==> config.mk <==
export PLATFORM = ihp-sg13g2
export DESIGN_NAME = aes_key_expansion
export DESIGN_NICKNAME = d
export VERILOG_FILES = /design/src/rtl/aes_pkg.sv /design/src/rtl/aes_sub_word.sv /design/src/rtl/aes_key_expansion.sv
export SDC_FILE = /design/constraint.sdc
export NUM_CORES = 2
export LEC_CHECK = 0
export BUFFER_PORTS_ARGS = -buffer_cell sg13g2_buf_1
export CORE_MARGIN = 30
export CORE_UTILIZATION = 42
export DETAILED_ROUTE_END_ITERATION = 6
export GPL_TIMING_DRIVEN = 0
export PLACE_DENSITY = 0.61
export SLEW_MARGIN = 20
export SYNTH_ARGS = -nofsm -noshare
export SYNTH_HDL_FRONTEND = slang
export SYNTH_SLANG_ARGS = --single-unit
==> constraint.sdc <==
create_clock -name Clk -period 64.2 [get_ports Clk]
set_input_delay 3.21 -clock Clk [delete_from_list [all_inputs] [get_ports Clk]]
set_output_delay 3.21 -clock Clk [all_outputs]
set_load 0.02 [all_outputs]
==> src/rtl/aes_pkg.sv <==
// Shared AES-128 key-schedule types and tables.
// Holds the FSM encoding, round count, Rcon and S-box.
package aes_pkg;

  localparam int AES_BLOCK_SIZE = 128;
  localparam int AES_NUM_ROUNDS = 10;

  typedef enum logic [1:0] {
    IDLE   = 2'd0,
    EXPAND = 2'd1,
    DONE   = 2'd2
  } state_t;

  // Indexed directly by the round counter; slot 0 and 11..15 unused.
  localparam logic [7:0] RCON [16] = '{
    8'h00, 8'h01, 8'h02, 8'h04,
    8'h08, 8'h10, 8'h20, 8'h40,
    8'h80, 8'h1b, 8'h36, 8'h00,
    8'h00, 8'h00, 8'h00, 8'h00
  };

  localparam logic [7:0] SBOX [256] = '{
    8'h63,8'h7c,8'h77,8'h7b,8'hf2,8'h6b,8'h6f,8'hc5,
    8'h30,8'h01,8'h67,8'h2b,8'hfe,8'hd7,8'hab,8'h76,
    8'hca,8'h82,8'hc9,8'h7d,8'hfa,8'h59,8'h47,8'hf0,
    8'had,8'hd4,8'ha2,8'haf,8'h9c,8'ha4,8'h72,8'hc0,
    8'hb7,8'hfd,8'h93,8'h26,8'h36,8'h3f,8'hf7,8'hcc,
    8'h34,8'ha5,8'he5,8'hf1,8'h71,8'hd8,8'h31,8'h15,
    8'h04,8'hc7,8'h23,8'hc3,8'h18,8'h96,8'h05,8'h9a,
    8'h07,8'h12,8'h80,8'he2,8'heb,8'h27,8'hb2,8'h75,
    8'h09,8'h83,8'h2c,8'h1a,8'h1b,8'h6e,8'h5a,8'ha0,
    8'h52,8'h3b,8'hd6,8'hb3,8'h29,8'he3,8'h2f,8'h84,
    8'h53,8'hd1,8'h00,8'hed,8'h20,8'hfc,8'hb1,8'h5b,
    8'h6a,8'hcb,8'hbe,8'h39,8'h4a,8'h4c,8'h58,8'hcf,
    8'hd0,8'hef,8'haa,8'hfb,8'h43,8'h4d,8'h33,8'h85,
    8'h45,8'hf9,8'h02,8'h7f,8'h50,8'h3c,8'h9f,8'ha8,
    8'h51,8'ha3,8'h40,8'h8f,8'h92,8'h9d,8'h38,8'hf5,
    8'hbc,8'hb6,8'hda,8'h21,8'h10,8'hff,8'hf3,8'hd2,
    8'hcd,8'h0c,8'h13,8'hec,8'h5f,8'h97,8'h44,8'h17,
    8'hc4,8'ha7,8'h7e,8'h3d,8'h64,8'h5d,8'h19,8'h73,
    8'h60,8'h81,8'h4f,8'hdc,8'h22,8'h2a,8'h90,8'h88,
    8'h46,8'hee,8'hb8,8'h14,8'hde,8'h5e,8'h0b,8'hdb,
    8'he0,8'h32,8'h3a,8'h0a,8'h49,8'h06,8'h24,8'h5c,
    8'hc2,8'hd3,8'hac,8'h62,8'h91,8'h95,8'he4,8'h79,
    8'he7,8'hc8,8'h37,8'h6d,8'h8d,8'hd5,8'h4e,8'ha9,
    8'h6c,8'h56,8'hf4,8'hea,8'h65,8'h7a,8'hae,8'h08,
    8'hba,8'h78,8'h25,8'h2e,8'h1c,8'ha6,8'hb4,8'hc6,
    8'he8,8'hdd,8'h74,8'h1f,8'h4b,8'hbd,8'h8b,8'h8a,
    8'h70,8'h3e,8'hb5,8'h66,8'h48,8'h03,8'hf6,8'h0e,
    8'h61,8'h35,8'h57,8'hb9,8'h86,8'hc1,8'h1d,8'h9e,
    8'he1,8'hf8,8'h98,8'h11,8'h69,8'hd9,8'h8e,8'h94,
    8'h9b,8'h1e,8'h87,8'he9,8'hce,8'h55,8'h28,8'hdf,
    8'h8c,8'ha1,8'h89,8'h0d,8'hbf,8'he6,8'h42,8'h68,
    8'h41,8'h99,8'h2d,8'h0f,8'hb0,8'h54,8'hbb,8'h16
  };

endpackage

==> src/rtl/aes_sub_word.sv <==
// SubWord: four forward S-box lookups on a 32-bit word.
// Purely combinational; one instance serves the key schedule.
module aes_sub_word
  import aes_pkg::*;
(
  input  logic [31:0] word,
  output logic [31:0] subst
);

  // Byte-wise substitution, MSB byte first
  assign subst = {
    SBOX[word[31:24]],
    SBOX[word[23:16]],
    SBOX[word[15:8]],
    SBOX[word[7:0]]
  };

endmodule

==> src/rtl/aes_key_expansion.sv <==
// Iterative AES-128 key expansion, one round key per cycle.
// All 11 round keys are stored and read combinationally.
module aes_key_expansion
  import aes_pkg::*;
(
  input  logic         Clk,
  input  logic         Rst,
  input  logic [127:0] Key,
  input  logic         Key_valid,
  output logic         Key_ready,
  input  logic [3:0]   Round_idx,
  output logic [127:0] Round_key,
  output logic         Keys_ready
);

  state_t       state;
  logic [3:0]   cnt;
  logic         keys_ready_q;
  logic [127:0] rk [0:AES_NUM_ROUNDS];

  logic [127:0] prev;
  logic [127:0] next;
  logic [31:0]  rot;
  logic [31:0]  sub;
  logic [31:0]  w0;
  logic [31:0]  w1;
  logic [31:0]  w2;
  logic [31:0]  w3;

  // Select rk[cnt-1] as the source for the current round
  always_comb begin
    prev = '0;
    for (int i = 1; i <= AES_NUM_ROUNDS; i++) begin
      if (cnt == 4'(i)) prev = rk[i-1];
    end
  end

  assign rot = {prev[23:0], prev[31:24]};

  aes_sub_word u_sub_word (
    .word  (rot),
    .subst (sub)
  );

  assign w0   = prev[127:96] ^ sub ^ {RCON[cnt], 24'h0};
  assign w1   = prev[95:64] ^ w0;
  assign w2   = prev[63:32] ^ w1;
  assign w3   = prev[31:0] ^ w2;
  assign next = {w0, w1, w2, w3};

  assign Key_ready  = (state != EXPAND);
  assign Keys_ready = keys_ready_q;

  // Zero-latency read port; out-of-range indices read zero
  always_comb begin
    Round_key = '0;
    for (int i = 0; i <= AES_NUM_ROUNDS; i++) begin
      if (Round_idx == 4'(i)) Round_key = rk[i];
    end
  end

  // Key acceptance, per-cycle expansion and completion flag
  always_ff @(posedge Clk or posedge Rst) begin
    if (Rst) begin
      state        <= IDLE;
      cnt          <= '0;
      keys_ready_q <= 1'b0;
      for (int i = 0; i <= AES_NUM_ROUNDS; i++) begin
        rk[i] <= '0;
      end
    end else begin
      unique case (state)
        IDLE, DONE: begin
          if (Key_valid) begin
            rk[0]        <= Key;
            cnt          <= 4'd1;
            state        <= EXPAND;
            keys_ready_q <= 1'b0;
          end
        end
        EXPAND: begin
          for (int i = 1; i <= AES_NUM_ROUNDS; i++) begin
            if (cnt == 4'(i)) rk[i] <= next;
          end
          cnt <= cnt + 4'd1;
          if (cnt == 4'(AES_NUM_ROUNDS)) begin
            state        <= DONE;
            keys_ready_q <= 1'b1;
          end
        end
        default: state <= IDLE;
      endcase
    end
  end

endmodule
==> results by group <==
Run status
  – Status: finished, violations left
  – Violated checks: fanout limit

Die
  – Tap Cells: 0
  – Initial Util: 42.1%
  – Core region area: 0.380 mm2
  – Die H: 677 um
  – Die area: 0.459 mm2
  – Die Width: 677 um
  – Site row count: 163
  – Io pins: 265

Critical path
  – WP buf/inv: 10
  – Crit Path Max Fanout: 8
  – Crit-path most repeated cell: buf_1
  – Critical Path, Cell by Cell: buf_1 > nand2b_1 > buf_1 > nor2_1 > buf_1 > buf_1 > buf_1 > buf_1 > buf_1 > buf_1 > buf_1 > nand2_1 > nand3_1 > buf_1
  – Slowest-stage cell, CP: buf_1
  – Worst EP required: 60.99 ns
  – Slowest cell delay on critical path: 0.76 ns
  – Critical path class: in -> out
  – Worst Path Arrival: 7.56 ns
  – Crit end category: output port
  – Critical Path Start Type: input pin
  – Top Family by Delay on Critical Path: buffers and inverters

Place
  – Gpl congestion: 0.663
  – I/O Buffers: 259
  – Post-DP HPWL: 673000 um

STA
  – Unrepaired setup endpoints after global routing: false
  – Worst hold margin: 0.285 ns
  – Worst-Margin Slew: 1.69 ns
  – Final Slew Violations: 0
  – Period utilization: 16.8%
  – # setup viols final: 0
  – Fin. Hold Viols: 0
  – Max-fanout violation count: 5
  – Post-route setup TNS: 0 ns
  – Relative slew margins: 32.6%
  – Highest Clock Rate: 92.8 MHz
  – Clk_skew: 0.0257 ns
  – Final min period: 10.77 ns

Synth
  – Yosys top cell area share: 43.3%
  – Synth Net Count: 10500
  – Gate Count Post-Synth: 10400
  – Post-synth cell types: 40
  – Synthesized flop and latch total: 1415
  – Multiplexer share of the synthesized area: 3.07%
  – Compound-Gate Fraction of Synth Area: 23.1%
  – Sequential fraction of the synthesis area: 43.3%
  – Largest family of logic cells by synthesized area: compound AO/OA/AOI/OAI gates
  – Synth area leaders: dfrbpq_1 (43%), o21ai_1 (9.8%), a22oi_1 (8.7%)
  – Mapped cell area: 0.160 mm2
  – Post-synthesis simple-gate area fraction: 18.3%
  – Xor and xnor area share after synthesis: 1.85%
  – Synth warn: 1
  – Syn Area/Cell: 15.4 um2
  – Dominant cell type by area after synthesis: dfrbpq_1

Clock tree
  – Post-CTS setup buffer count: 0
  – Post-CTS sizing: 0
  – Num CTS Buffers: 226
  – Clock Path Buffers: 4
  – CTS root buffer: buf_16
  – CTS tree: built
  – Clock sink count: 1415
  – Hold Buf Count CTS: 0
  – H-tree depth: 5
  – Clk slew on worst S/H paths: 0.02 ns
  – Worst skew pair latency: 0.46 ns

Detailed routing
  – Post-DRT Antenna Nets: 0
  – Final WL: 856000 um
  – Iter 0 DRT Violations: 21000
  – DRC violation count after routing: 0
  – DR WL/cell: 69.9 um
  – First-pass DRT Iterations: 7
  – DR vias: 112000
  – Via density: 9.13

Finish
  – Final nets: 12300
  – Area grow syn2layout: 14.1%
  – Share of layout cells above drive strength 1: 9.12%

GRT
  – GR Overflow Total: 0
  – Global-route wire length before repair: 1090000 um
  – Vias in the first global route: 98500
  – Tot GR Track Use: 22.7%
  – Antenna violations before repair: 30
  – Largest net degree at the start of global routing: 17

Flow run
  – MaxCap Viol Count: 0

Min path
  – Hold WC Path Type: reg -> reg
## worst register-to-register path, stage delays in order (launching register included)
cell	delay, ns
dfrbpq_1	0.21
buf_16	0.10
buf_1	0.15
nand2b_1	0.12
buf_8	0.11
buf_1	0.28
nor2_1	0.14
buf_4	0.19
buf_1	0.63
buf_2	0.40
buf_1	0.60
buf_4	0.35
buf_1	0.50
buf_4	0.31
buf_1	0.42
buf_4	0.34
buf_1	0.68
buf_2	0.36
buf_1	0.56
buf_4	0.36
buf_1	0.57
a22oi_1	0.22
nand4_1	0.10
xnor2_1	0.47
xnor2_1	0.62
buf_8	0.21
buf_1	0.22
o21ai_1	0.11
## kinds of logic after synthesis
| kind of cell | count (synthesis) |
|---|---|
| AO/OA/AOI/OAI | 3649 |
| AND/OR/NAND/NOR | 3406 |
| buffers and inverters | 1438 |
| flip-flops | 1415 |
| multiplexers | 270 |
| XOR/XNOR | 204 |
## registers in the layout, indices dropped and copies added, names as in the netlist
signal      cells
rk           1408
state           2
cnt             4
Keys_ready      1
## per-layer routing
| layer | vias to the layer above | track usage, % | wire length [um] |
|---|---|---|---|
| Metal5 | - | 3.78 | 56800 |
| Metal4 | 3416 | 11.5 | 188000 |
| Metal3 | 14600 | 35.4 | 350000 |
| Metal2 | 51400 | 41.5 | 260000 |
| Metal1 | 42400 | - | - |
## cell usage in the layout (no fill, tap or decap), types with 151 or more instances in the layout
cell type,synthesis,routed
and4_1,151,151
buf_8,202,202
mux2_1,269,269
nor2_1,361,361
buf_2,314,314
o21ai_1,1730,1730
buf_16,9,250
buf_4,274,274
nand2_1,1705,1705
a221oi_1,244,244
dfrbpq_1,1415,1415
xnor2_1,157,157
nor3_1,159,159
nand3_1,391,391
buf_1,592,2160
a22oi_1,1278,1278
a21oi_1,310,310
## final timing paths
path,start,endpoint,slack (ns),cells after the start
setup / recovery,Round_idx[3],Round_key[123],53.43,14
min in group asynchronous,Rst,rk[1208]$_DFFE_PP0P_,3.91,5
max in group asynchronous,Rst,rk[1034]$_DFFE_PP0P_,59.16,9
hold reg to reg,rk[66]$_DFFE_PP0P_,rk[66]$_DFFE_PP0P_,0.28,2
setup reg to reg,cnt[2]$_DFFE_PP0P_,rk[392]$_DFFE_PP0P_,54.74,27
hold / removal,rk[66]$_DFFE_PP0P_,rk[66]$_DFFE_PP0P_,0.28,2
## layout make-up
cell class | instances | area [um2]
diodes | 49 | 267
plain buffers | 1391 | 16300
clock buffers | 241 | 10900
clock inverters | 1 | 5.44
fillers | 22500 | 197000
inverters | 47 | 265
multi-input cells | 7529 | 74200
flip-flops and latches | 1415 | 69300
repair buffers | 1568 | 11400
## cells in the mapped netlist
cell type and number:
or2_1 24, nand3b_1 85, buf_4 274, nor3_2 9
nand2_2 13, nor2_1 361, inv_2 2, o21ai_1 1730
dfrbpq_1 1415, or4_1 27, nor2_2 28, buf_16 9
a21o_1 82, mux2_1 269, nor3_1 159, nor2b_1 29
a221oi_1 244, nand2b_1 57, buf_2 314, a21oi_1 310
xor2_1 47, nor4_1 73, or3_1 19, and4_1 151
nand2_1 1705, mux4_1 1, nor2b_2 2, inv_4 1
a22oi_1 1278, and2_1 99, xnor2_1 157, and3_2 6
nand4_1 136, nor4_2 6, nand3_1 391, a21oi_2 5
inv_1 44, buf_8 202, and3_1 26, buf_1 592
## metrics by stage
stage	cells	setup WS, ns	utilization, %	area (um2)
3_5_place_dp	11900	53.66	45.1	171000
3_3_place_gp	10600	26.67	42.6	162000
2_1_floorplan	10400	37.11	-	160000
4_1_cts	12200	53.65	48.0	182000
5_1_grt	12200	53.81	48.0	183000
6_report	12200	53.43	48.1	183000
Power is left out: the tool's default activity adds up to more than one toggle a clock period on the data nets, which glitch-free logic cannot reach.
